--- src/rtl/dcache_resp_if.sv ---
// LSB <-> DCache request/response bundle plus the byte-wide RAM port.
// The slave modport is the dcache_resp side. The master modport is the
// environment side, which drives LSB requests, RAM read data and flush/IO status.
interface dcache_resp_if;
  logic        LSB_sgn;
  logic [31:0] LSB_addr;
  logic [31:0] LSB_val;
  logic [5:0]  LSB_opcode;
  logic        LSB_done;
  logic [31:0] LSB_data;
  logic [7:0]  mem_din;
  logic [7:0]  mem_dout;
  logic [31:0] mem_a;
  logic        mem_wr;
  logic        io_buffer_full;
  logic        jp_wrong;

  modport master (
    output LSB_sgn, LSB_addr, LSB_val, LSB_opcode,
    output mem_din, io_buffer_full, jp_wrong,
    input  LSB_done, LSB_data, mem_dout, mem_a, mem_wr
  );

  modport slave (
    input  LSB_sgn, LSB_addr, LSB_val, LSB_opcode,
    input  mem_din, io_buffer_full, jp_wrong,
    output LSB_done, LSB_data, mem_dout, mem_a, mem_wr
  );
endinterface

--- src/rtl/dcache_resp.sv ---
// dcache_resp: serialises one LSB load/store at a time onto a byte-wide RAM
// port and returns a one-cycle done pulse with the extended load value.
// Optional feature macro: DC_IO_STALL_EN -- when defined, store bytes aimed at
// addresses >= IO_BASE wait while io_buffer_full is high. When undefined,
// io_buffer_full is ignored.
module dcache_resp #(
  parameter logic [31:0] IO_BASE = 32'h0003_0000
) (
  input logic          clk,
  input logic          rst,
  input logic          rdy,
  dcache_resp_if.slave bus
);

  // Opcode encoding shared with the LSB
  localparam logic [5:0] OP_LB  = 6'd1;
  localparam logic [5:0] OP_LH  = 6'd2;
  localparam logic [5:0] OP_LW  = 6'd3;
  localparam logic [5:0] OP_LBU = 6'd4;
  localparam logic [5:0] OP_LHU = 6'd5;
  localparam logic [5:0] OP_SB  = 6'd6;
  localparam logic [5:0] OP_SH  = 6'd7;
  localparam logic [5:0] OP_SW  = 6'd8;

  typedef enum logic [1:0] {IDLE, LOAD, STORE, DONE} state_t;

  state_t      state_reg, state_next;
  logic [31:0] addr_reg, addr_next;
  logic [31:0] val_reg, val_next;
  logic [2:0]  size_reg, size_next;    // access width in bytes: 1, 2 or 4
  logic        sext_reg, sext_next;
  // Store: bytes issued so far. Load: LOAD cycles elapsed (byte idx-1 is on mem_din).
  logic [2:0]  idx_reg, idx_next;
  logic        kill_reg, kill_next;    // flush seen during a store: drop its done pulse
  logic [31:0] asm_reg, asm_next;      // load bytes gathered so far
  logic [31:0] data_reg, data_next;
  logic        done_reg, done_next;
  logic [31:0] mem_a_reg, mem_a_next;
  logic [7:0]  mem_dout_reg, mem_dout_next;
  logic        mem_wr_reg, mem_wr_next;

  logic        dec_valid, dec_store, dec_sext;
  logic [2:0]  dec_size;
  logic [31:0] store_addr;
  logic [31:0] asm_cur;
  logic [2:0]  idx_m1;
  logic        stall_idle, stall_store;

  // Zero/sign extension of an assembled load word to 32 bits
  function automatic logic [31:0] extend(input logic [31:0] w, input logic [2:0] n,
                                         input logic s);
    logic [31:0] r;
    r = w;
    case (n)
      3'd1:    r = s ? {{24{w[7]}}, w[7:0]} : {24'd0, w[7:0]};
      3'd2:    r = s ? {{16{w[15]}}, w[15:0]} : {16'd0, w[15:0]};
      default: r = w;
    endcase
    return r;
  endfunction

  // Opcode decode: width, direction and signedness of the incoming request
  always_comb begin
    dec_valid = 1'b1;
    dec_store = 1'b0;
    dec_sext  = 1'b0;
    dec_size  = 3'd1;
    case (bus.LSB_opcode)
      OP_LB:  dec_sext = 1'b1;
      OP_LH:  begin dec_size = 3'd2; dec_sext = 1'b1; end
      OP_LW:  dec_size = 3'd4;
      OP_LBU: dec_size = 3'd1;
      OP_LHU: dec_size = 3'd2;
      OP_SB:  dec_store = 1'b1;
      OP_SH:  begin dec_store = 1'b1; dec_size = 3'd2; end
      OP_SW:  begin dec_store = 1'b1; dec_size = 3'd4; end
      default: dec_valid = 1'b0;
    endcase
  end

  assign store_addr = addr_reg + {29'd0, idx_reg};

`ifdef DC_IO_STALL_EN
  // A store byte towards I/O space waits for room in the I/O write FIFO
  assign stall_idle  = (bus.LSB_addr >= IO_BASE) && bus.io_buffer_full;
  assign stall_store = (store_addr >= IO_BASE) && bus.io_buffer_full;
`else
  logic unused_io_cfg;
  assign unused_io_cfg = ^{IO_BASE, bus.io_buffer_full};
  assign stall_idle    = 1'b0;
  assign stall_store   = 1'b0;
`endif

  // Next-state and next-output logic for the request sequencer
  always_comb begin
    state_next    = state_reg;
    addr_next     = addr_reg;
    val_next      = val_reg;
    size_next     = size_reg;
    sext_next     = sext_reg;
    idx_next      = idx_reg;
    kill_next     = kill_reg;
    asm_next      = asm_reg;
    data_next     = data_reg;
    mem_a_next    = mem_a_reg;
    mem_dout_next = mem_dout_reg;
    mem_wr_next   = 1'b0;
    done_next     = 1'b0;

    // Merge the byte currently on mem_din into its little-endian lane
    idx_m1  = idx_reg - 3'd1;
    asm_cur = asm_reg;
    if (idx_reg != 3'd0) begin
      asm_cur[{idx_m1[1:0], 3'b000} +: 8] = bus.mem_din;
    end

    case (state_reg)
      IDLE: begin
        if (bus.LSB_sgn && !bus.jp_wrong) begin
          addr_next = bus.LSB_addr;
          val_next  = bus.LSB_val;
          size_next = dec_size;
          sext_next = dec_sext;
          idx_next  = 3'd0;
          kill_next = 1'b0;
          asm_next  = 32'd0;
          if (!dec_valid) begin
            data_next  = 32'd0;
            done_next  = 1'b1;
            state_next = DONE;
          end else if (dec_store) begin
            state_next = STORE;
            if (!stall_idle) begin
              mem_a_next    = bus.LSB_addr;
              mem_dout_next = bus.LSB_val[7:0];
              mem_wr_next   = 1'b1;
              idx_next      = 3'd1;
            end
          end else begin
            state_next = LOAD;
            mem_a_next = bus.LSB_addr;
          end
        end
      end

      LOAD: begin
        if (bus.jp_wrong) begin
          state_next = IDLE;
        end else begin
          asm_next = asm_cur;
          idx_next = idx_reg + 3'd1;
          if (idx_reg == size_reg) begin
            data_next  = extend(asm_cur, size_reg, sext_reg);
            done_next  = 1'b1;
            state_next = DONE;
          end else if (idx_next < size_reg) begin
            mem_a_next = addr_reg + {29'd0, idx_next};
          end
        end
      end

      STORE: begin
        // Bytes already written cannot be recalled, so a flush only hides the pulse
        kill_next = kill_reg | bus.jp_wrong;
        if (idx_reg < size_reg) begin
          if (!stall_store) begin
            mem_a_next    = store_addr;
            mem_dout_next = val_reg[{idx_reg[1:0], 3'b000} +: 8];
            mem_wr_next   = 1'b1;
            idx_next      = idx_reg + 3'd1;
          end
        end else begin
          data_next = 32'd0;
          if (kill_next) begin
            state_next = IDLE;
          end else begin
            done_next  = 1'b1;
            state_next = DONE;
          end
        end
      end

      DONE: state_next = IDLE;

      default: state_next = IDLE;
    endcase
  end

  // State and output registers; rdy low freezes everything
  always_ff @(posedge clk) begin
    if (rst) begin
      state_reg    <= IDLE;
      addr_reg     <= 32'd0;
      val_reg      <= 32'd0;
      size_reg     <= 3'd0;
      sext_reg     <= 1'b0;
      idx_reg      <= 3'd0;
      kill_reg     <= 1'b0;
      asm_reg      <= 32'd0;
      data_reg     <= 32'd0;
      done_reg     <= 1'b0;
      mem_a_reg    <= 32'd0;
      mem_dout_reg <= 8'd0;
      mem_wr_reg   <= 1'b0;
    end else if (rdy) begin
      state_reg    <= state_next;
      addr_reg     <= addr_next;
      val_reg      <= val_next;
      size_reg     <= size_next;
      sext_reg     <= sext_next;
      idx_reg      <= idx_next;
      kill_reg     <= kill_next;
      asm_reg      <= asm_next;
      data_reg     <= data_next;
      done_reg     <= done_next;
      mem_a_reg    <= mem_a_next;
      mem_dout_reg <= mem_dout_next;
      mem_wr_reg   <= mem_wr_next;
    end
  end

  // A held write is masked while stalled by rdy and issued once rdy returns.
  // A flush in the done cycle suppresses the pulse.
  assign bus.LSB_done = done_reg & ~bus.jp_wrong;
  assign bus.LSB_data = data_reg;
  assign bus.mem_a    = mem_a_reg;
  assign bus.mem_dout = mem_dout_reg;
  assign bus.mem_wr   = mem_wr_reg & rdy;

endmodule

--- src/flat_wrapper.sv ---
// flat-port wrapper written by rule: the top's interface ports become plain ports
module dcache_resp_flat 
#(
  parameter logic [31:0] IO_BASE = 32'h0003_0000
)
  (clk, rst, rdy, bus_LSB_sgn, bus_LSB_addr, bus_LSB_val, bus_LSB_opcode, bus_mem_din, bus_io_buffer_full, bus_jp_wrong, bus_LSB_done, bus_LSB_data, bus_mem_dout, bus_mem_a, bus_mem_wr);
  dcache_resp_if bus_i ();
  input logic clk;
  input logic rst;
  input logic rdy;
  input wire logic [$bits(bus_i.LSB_sgn)-1:0] bus_LSB_sgn;
  input wire logic [$bits(bus_i.LSB_addr)-1:0] bus_LSB_addr;
  input wire logic [$bits(bus_i.LSB_val)-1:0] bus_LSB_val;
  input wire logic [$bits(bus_i.LSB_opcode)-1:0] bus_LSB_opcode;
  input wire logic [$bits(bus_i.mem_din)-1:0] bus_mem_din;
  input wire logic [$bits(bus_i.io_buffer_full)-1:0] bus_io_buffer_full;
  input wire logic [$bits(bus_i.jp_wrong)-1:0] bus_jp_wrong;
  output wire logic [$bits(bus_i.LSB_done)-1:0] bus_LSB_done;
  output wire logic [$bits(bus_i.LSB_data)-1:0] bus_LSB_data;
  output wire logic [$bits(bus_i.mem_dout)-1:0] bus_mem_dout;
  output wire logic [$bits(bus_i.mem_a)-1:0] bus_mem_a;
  output wire logic [$bits(bus_i.mem_wr)-1:0] bus_mem_wr;
  assign bus_i.LSB_sgn = bus_LSB_sgn;
  assign bus_i.LSB_addr = bus_LSB_addr;
  assign bus_i.LSB_val = bus_LSB_val;
  assign bus_i.LSB_opcode = bus_LSB_opcode;
  assign bus_i.mem_din = bus_mem_din;
  assign bus_i.io_buffer_full = bus_io_buffer_full;
  assign bus_i.jp_wrong = bus_jp_wrong;
  assign bus_LSB_done = bus_i.LSB_done;
  assign bus_LSB_data = bus_i.LSB_data;
  assign bus_mem_dout = bus_i.mem_dout;
  assign bus_mem_a = bus_i.mem_a;
  assign bus_mem_wr = bus_i.mem_wr;
  dcache_resp #(.IO_BASE(IO_BASE)) u_core (.clk(clk), .rst(rst), .rdy(rdy), .bus(bus_i));
endmodule
--- config.mk ---
export PLATFORM = asap7
export DESIGN_NAME = dcache_resp_flat
export DESIGN_NICKNAME = d
export VERILOG_FILES = /design/src/rtl/dcache_resp_if.sv /design/src/rtl/dcache_resp.sv /design/src/flat_wrapper.sv
export SDC_FILE = /design/constraint.sdc
export NUM_CORES = 1
export LEC_CHECK = 0
export BUFFER_PORTS_ARGS = -buffer_cell BUFx4_ASAP7_75t_R
export CORE_MARGIN = 2
export CORE_UTILIZATION = 40
export CORNER = TC
export CTS_BUF_LIST = BUFx2_ASAP7_75t_R BUFx4_ASAP7_75t_R BUFx8_ASAP7_75t_R
export DETAILED_ROUTE_END_ITERATION = 8
export PLACE_DENSITY = 0.7
export SLEW_MARGIN = 10
export SYNTH_ARGS = -nofsm -noshare
export SYNTH_HDL_FRONTEND = slang
export SYNTH_SLANG_ARGS = --single-unit
--- constraint.sdc ---
# times in ps, capacitances in fF
create_clock -name clk -period 701 [get_ports clk]
set_input_delay 105.15 -clock clk [delete_from_list [all_inputs] [get_ports clk]]
set_output_delay 105.15 -clock clk [all_outputs]
set_load 2 [all_outputs]
==> impl_metrics.ini, run 1 <==
[grt]
gr-total-overflow = 0
grt_pass1_vias = 9406
grt_max_degree = 64
globalRoutem3Util = 0.1413
use_m2 = 0.1704
grt_use_total = 0.07514
grt-busiest-layer = M2
m4_usage = 0.03130
grt_pass1_wl_microns = 5174

[setup_path]
crit_path_end_kind = flop
startpoint_type = flop
cpPeakStageDelay_ps = 100
critPathKind = flop to flop
reg2reg_depth = 12
crit_required_ps = 764
worstReg2RegEnd = u_core.bus.mem_a[31]
crit_fanout = 14
cp_cell_sequence = AND2x2 -> XNOR2x2 -> NOR2x1 -> FAx1 -> FAx1 -> INVx1 -> OR3x1 -> OR4x1 -> OR5x1 -> XNOR2x1 -> OA211x2 -> AOI211x1
cp_slowest_cell = DFFHQNx1
crit-reg2reg-launch = u_core.state_reg[0]
crit_family = simple AND/OR/NAND/NOR gates
critPathBufInv = 1
reg2reg_slack_ps = 131
critPathMostFrequentCell = FAx1
crit_arrival_ps = 632

[synthesis]
synth_cell_types = 42
synth-seq-cells = 180
synth_top_area_frac = 0.3642
synth_fp_nets = 1200
ys.flop_type = DFFHQNx1
syn_area_per_cell_sq_um = 0.1294
ys.warnings.count = 1
async_flop_share = 0
seq_area_frac_synth = 0.3642
synth_common_cells = NAND2x1, OA211x2, DFFHQNx1, INVx1, BUFx2
synthesis.area_sq_um = 144.1
synthTopCellsByArea = DFFHQNx1, OA211x2, NAND2x1
synth_area_leader_cell = DFFHQNx1
syn-instance-count = 1114

[route]
vias = 10690
wirelength_microns = 3402
ant_nets = 0
via_per_inst = 7.864
first_pass_iters = 4
wl_per_cell_microns = 2.503
drc = 0
drt-initial-drc-count = 367

[pwr]
finalPower_mw = 0.7639
cellInternalPower_mw = 0.5300
seq_power_share = 0.482
leakage_nw = 152.7
power_density_mw_per_mm2 = 4709
p_switching_mw = 0.2337
p_comb_frac = 0.245
peakVddDrop_v = 0.001750
clockPowerShare = 0.273
swShare = 0.3059

[sta]
fin_ws_ps = 131.4
worst_pin_slew_ps = 214.6
slew_headroom = 0.3294
tns_ps = 0
rsz0062_at_grt = false
fmax_mhz = 1756
setup_viol_count_final = 0
drv_slew = 0
fin_crit_sh = 0.8125
finClkSkew_ps = 5.807
final_hold_viol_count = 0
finalWorstPathRequiredPeriod_ps = 569.6

[placed_design]
dp_hpwl_microns = 2350
post-place-ws_ps = 139.3
port_buffers = 156
placed_area_sq_um = 158.0
place_congestion = 0.5508

[floorplanning]
fp.dieH_microns = 22.98
fp.dieW_microns = 22.98
coreArea_sq_um = 352.1
start_util = 0.4093
io_pins = 158
die_area_sq_um = 528.1
fp-row-count = 69

[clocking]
post-cts-setup-buffers = 0
cts_tree = built
clk_pin_slew_ps = 20
numCtsBuffers = 17
cts_buffer_depth = 2
htree_num_levels = 4
cts_sinks = 180
clk_latency_ps = 82
clock-root-buffer = BUFx4
cts_resized = 0
ctsHoldBuffers = 0

[worst_hold_path]
worstHoldPathCells = 1
hold_path_end = u_core.bus.mem_a[27]
hold_start = u_core.bus.mem_a[27]
min_path_type = flop to flop

[cells_and_area]
diodes = 0
drive_above_1_share = 0.4152
finish.net_count = 1294
postLayoutCellArea_sq_um = 162.2
area_growth_pct = 12.57

[job]
maxCapViolCount = 0

[status]
outcome = finished, final reports clean
placed cells by master (no fill, tap or decap), drive strengths merged, types with 8 or more instances in the layout:
cell type and instances:
INV 140, AO21 33, OA21 29, AOI21 16, AOI221 31, OR3 29, AOI211 15, OR5 8
AND3 19, OA211 186, NOR2 22, OA31 8, NAND2 186, BUF 186, DFFHQN 180, OR2 38
XNOR2 15, OR4 20, AND2 16
worst register-to-register path, stage delays in order, from the launching register on:
cell and delay (ps):
DFFHQNx1 100, AND2x2 60, XNOR2x2 44, NOR2x1 14
FAx1 35, FAx1 48, INVx1 22, OR3x1 45
OR4x1 51, OR5x1 57, XNOR2x1 25, OA211x2 33
AOI211x1 16
routing by layer:
layer | up-vias | share of wire | wire length, microns
M5 | 2 | 0.044 | 150
M7 | - | 0 | 0
M1 | 4092 | - | -
M2 | 5821 | 0.38 | 1308
M6 | 0 | 0 | 0
M3 | 659 | 0.47 | 1584
M4 | 113 | 0.11 | 358
power groups by stage:
stage                     clock network [mW]  registers (mW)  logic [mW]
final                                  0.209           0.368       0.187
after global routing                   0.221           0.369       0.197
after floorplan                            0           0.376       0.146
after CTS                              0.211           0.368       0.188
after detailed placement                   0           0.380       0.187
after global placement                     0           0.380       0.186
logic make-up (layout without fill, tap and decap cells):
group / count (synthesis) / count (layout) / share of synthesized area
AOI/OAI and AO/OA: 344 / 344 / 0.3044
xor gates and xnor gates: 19 / 19 / 0.02145
adders and majority gates: 4 / 4 / 0.004654
buffers and inverters: 219 / 326 / 0.08762
DFF: 180 / 180 / 0.3642
and+or+nand+nor: 348 / 348 / 0.2176
final cells by class:
type,instances,area [sq um]
sequential,180,52.49
clock buffer,19,3.149
multi-input combinational,715,78.99
tap,138,4.024
clock inverter,13,1.021
fill,1794,189.9
timing repair buffer,167,16.94
inverter,127,5.599
worst max-delay path by stage:
stage,from,slack (ps),endpoint,cells past startpoint
after detailed placement,u_core.state_reg[0],139,u_core.bus.mem_a[31],12
after global routing,u_core.state_reg[0],114,u_core.bus.mem_a[31],12
after floorplan,u_core.state_reg[0],153,u_core.bus.mem_a[31],15
final,u_core.state_reg[0],131,u_core.bus.mem_a[31],12
after CTS,u_core.state_reg[0],132,u_core.bus.mem_a[31],12
after global placement,u_core.state_reg[0],145,u_core.bus.mem_a[31],12
metrics by stage:
stage          std cells  hold slack, ps    util
2_1_floorplan       1114           56.38       -
3_3_place_gp        1327           58.33  0.4489
3_5_place_dp        1327           57.79  0.4489
4_1_cts             1359           52.46  0.4607
5_1_grt             1359           51.90  0.4607
6_report            1359           57.59  0.4607
Power figures use the tool's default switching activity.
==> inputs of run 2 (changes only) <==
--- a/config.mk
+++ b/config.mk
@@ -5,13 +5,14 @@
 export SDC_FILE = /design/constraint.sdc
 export NUM_CORES = 1
 export LEC_CHECK = 0
+export ABC_AREA = 1
 export BUFFER_PORTS_ARGS = -buffer_cell BUFx4_ASAP7_75t_R
 export CORE_MARGIN = 2
 export CORE_UTILIZATION = 40
 export CORNER = TC
 export CTS_BUF_LIST = BUFx2_ASAP7_75t_R BUFx4_ASAP7_75t_R BUFx8_ASAP7_75t_R
 export DETAILED_ROUTE_END_ITERATION = 8
-export PLACE_DENSITY = 0.7
+export PLACE_DENSITY = 0.72
 export SLEW_MARGIN = 10
 export SYNTH_ARGS = -nofsm -noshare
 export SYNTH_HDL_FRONTEND = slang
==> constraint.sdc (replaced) <==
# times in ps, capacitances in fF
create_clock -name clk -period 460 [get_ports clk]
set_input_delay 69 -clock clk [delete_from_list [all_inputs] [get_ports clk]]
set_output_delay 69 -clock clk [all_outputs]
set_load 2 [all_outputs]
==> run 2 against run 1 <==
Count of clock-buffer cells in the layout shrank 1. Die area grew 2.9%. Sequential power is 54% higher. Via count up 1.4%. Maximum frequency increased by 29%. Routed wire length grew 1.6%. Total power up 70%. Largest power group unchanged.
==> impl_metrics.ini, run 2 <==
[setup_path]
reg2reg_depth = 13
crit_path_end_kind = flop
reg2reg_slack_ps = 20
crit_required_ps = 524
cpPeakStageDelay_ps = 79
cp_slowest_cell = DFFHQNx2
crit_arrival_ps = 504
cp_cell_sequence = AND2x2 -> NOR2x1 -> AO21x1 -> FAx1 -> NOR2x1 -> AOI21x1 -> NOR3x1 -> NAND2x1 -> NOR2x1 -> AND2x2 -> OAI21x1 -> NAND2x1 -> AOI21x1
crit-reg2reg-launch = u_core.idx_reg[1]
crit_fanout = 5
critPathKind = flop to flop
startpoint_type = flop
critPathMostFrequentCell = NOR2x1
worstReg2RegEnd = u_core.bus.mem_a[22]

[route]
first_pass_iters = 7
drt-initial-drc-count = 178
wirelength_microns = 3457
m4_length_microns = 347
wl_per_cell_microns = 2.270
via_per_inst = 7.116
drc = 0
ant_nets = 0
wl_m3_microns = 1591
wl_m2_microns = 1357
vias = 10840

[synthesis]
synth_cell_types = 36
ys.warnings.count = 1
synth-adder-area-share = 0.002738
async_flop_share = 0
ys.flop_type = DFFHQNx1
synth_comb_area_leader = compound AO/OA/AOI/OAI gates
synth-xor-area-share = 0.007528
yosysMostFrequentCell = OA21x2
syn-instance-count = 1243
synth_top_area_frac = 0.3520
synthTopCellsByArea = DFFHQNx1, OA21x2, INVx1
synth_area_leader_cell = DFFHQNx1
seq_area_frac_synth = 0.3520
synth-simple-area-share = 0.1527
synthesis.area_sq_um = 149.1
syn_area_per_cell_sq_um = 0.1200
synth-seq-cells = 180
synth_fp_nets = 1329
synth_common_cells = OA21x2, INVx1, DFFHQNx1, AO21x1, AOI21x1
synth_compound_area_frac = 0.3749

[clocking]
cts_sinks = 180
cts_tree = built
clk_pin_slew_ps = 22
cts_resized = 0
htree_num_levels = 4
cts_buffer_depth = 2
ctsHoldBuffers = 0
numCtsBuffers = 17
clk_latency_ps = 84
post-cts-setup-buffers = 0
clock-root-buffer = BUFx4

[worst_hold_path]
min_path_type = input port to flop
hold_start = bus_LSB_addr[16]
hold_path_end = u_core.bus.mem_a[16]
worstHoldPathCells = 3

[sta]
slew_headroom = 0.2080
finalWorstPathRequiredPeriod_ps = 440.3
worst_pin_slew_ps = 253.5
final_hold_viol_count = 0
fmax_mhz = 2271
fin_crit_sh = 0.9572
finClkSkew_ps = 6.263
rsz0062_at_grt = false
setup_viol_count_final = 0
drv_slew = 0
fin_ws_ps = 19.71
tns_ps = 0
hold_slack_ps = 14.15

[placed_design]
place_congestion = 0.5561
placed_cells = 1491
post-place-ws_ps = 17.46
port_buffers = 156
dp_hpwl_microns = 2483
placed_area_sq_um = 165.6

[status]
outcome = finished, final reports clean

[cells_and_area]
area_growth_pct = 14.34
mostFrequentLayoutCells = OA21x2, INVx1, DFFHQNx1
final_cells = 1523
final_common_cell = OA21x2
drive_above_1_share = 0.4049
n_fill_cell = 1849
finish.net_count = 1456
finalCoreUtilization = 0.4693
diodes = 0
postLayoutCellArea_sq_um = 170.5

[floorplanning]
fp.dieW_microns = 23.31
start_util = 0.4104
io_pins = 158
coreArea_sq_um = 363.3
die_area_sq_um = 543.3
fp.dieH_microns = 23.31
fp-row-count = 70

[grt]
grt_max_degree = 67
grt_pass1_wl_microns = 5307
grt_use_total = 0.07638
grt_pass1_vias = 9974
gr-total-overflow = 0

[pwr]
finalPower_mw = 1.296
leakage_nw = 166.8
peakVddDrop_v = 0.002490
power_density_mw_per_mm2 = 7600

[job]
maxCapViolCount = 0
==> run 2: changes by cell type in the layout (fill, tap and decap cells not counted), moves of 43 or more <==
cell     delta
AOI21x1    +56
INVx1      +92
NAND2x1   -128
NOR2x1     +43
OA211x2   -175
OA21x2    +244
==> run 2: worst max-delay path by stage <==
stage | startpoint | end | slack [ps] | cells after the start
final | u_core.idx_reg[1] | u_core.bus.mem_a[22] | 20 | 13
after global routing | u_core.idx_reg[1] | u_core.bus.mem_a[22] | 0.2 | 13
after CTS | u_core.idx_reg[1] | u_core.bus.mem_a[22] | 8 | 13
after detailed placement | u_core.idx_reg[1] | u_core.bus.mem_a[22] | 17 | 13
after global placement | u_core.idx_reg[1] | u_core.bus.mem_a[22] | 27 | 13
after floorplan | u_core.state_reg[0] | u_core.bus.mem_a[25] | 2 | 14
==> run 2: layout make-up <==
cell class,instances,area [sq um],share of cell area
multi-input cells,762,80.32,0.4711
flip-flops and latches,180,52.52,0.3080
repair buffers,181,18.40,0.1079
inverters,228,10.26,0.06020
well taps,140,4.082,0.02394
clock buffers,18,3.076,0.01804
clock inverters,14,1.852,0.01086
==> run 2: worst max-delay path: cells and delay by family (launching register included) <==
kind / cells / cell delay, ps
adder cells (fa/ha/maj): 1 / 48
AND/OR/NAND/NOR: 8 / 209
flip-flops: 1 / 79
AO/OA/AOI/OAI: 4 / 82
==> run 2: kinds of logic after synthesis <==
| family | after synthesis |
|---|---|
| AO/OA/AOI/OAI | 517 |
| buffers and inverters | 301 |
| AND/OR/NAND/NOR | 236 |
| flip-flops | 180 |
| XOR/XNOR | 7 |
| adder cells (fa/ha/maj) | 2 |
==> run 2: power by group <==
group / internal [mW] / switching [mW] / total (mW)
combinational: 0.186 / 0.217 / 0.404
clock: 0.143 / 0.183 / 0.326
sequential: 0.540 / 0.0261 / 0.566
==> run 2: layer usage <==
metal | global-route usage | vias up | share of wire
M1 | - | 4351 | -
M2 | 0.1720 | 5783 | 0.39
M3 | 0.1467 | 584 | 0.46
M4 | 0.02793 | 116 | 0.10
M5 | 0.02701 | 4 | 0.046
M6 | 0 | 0 | 0
M7 | 0 | - | 0
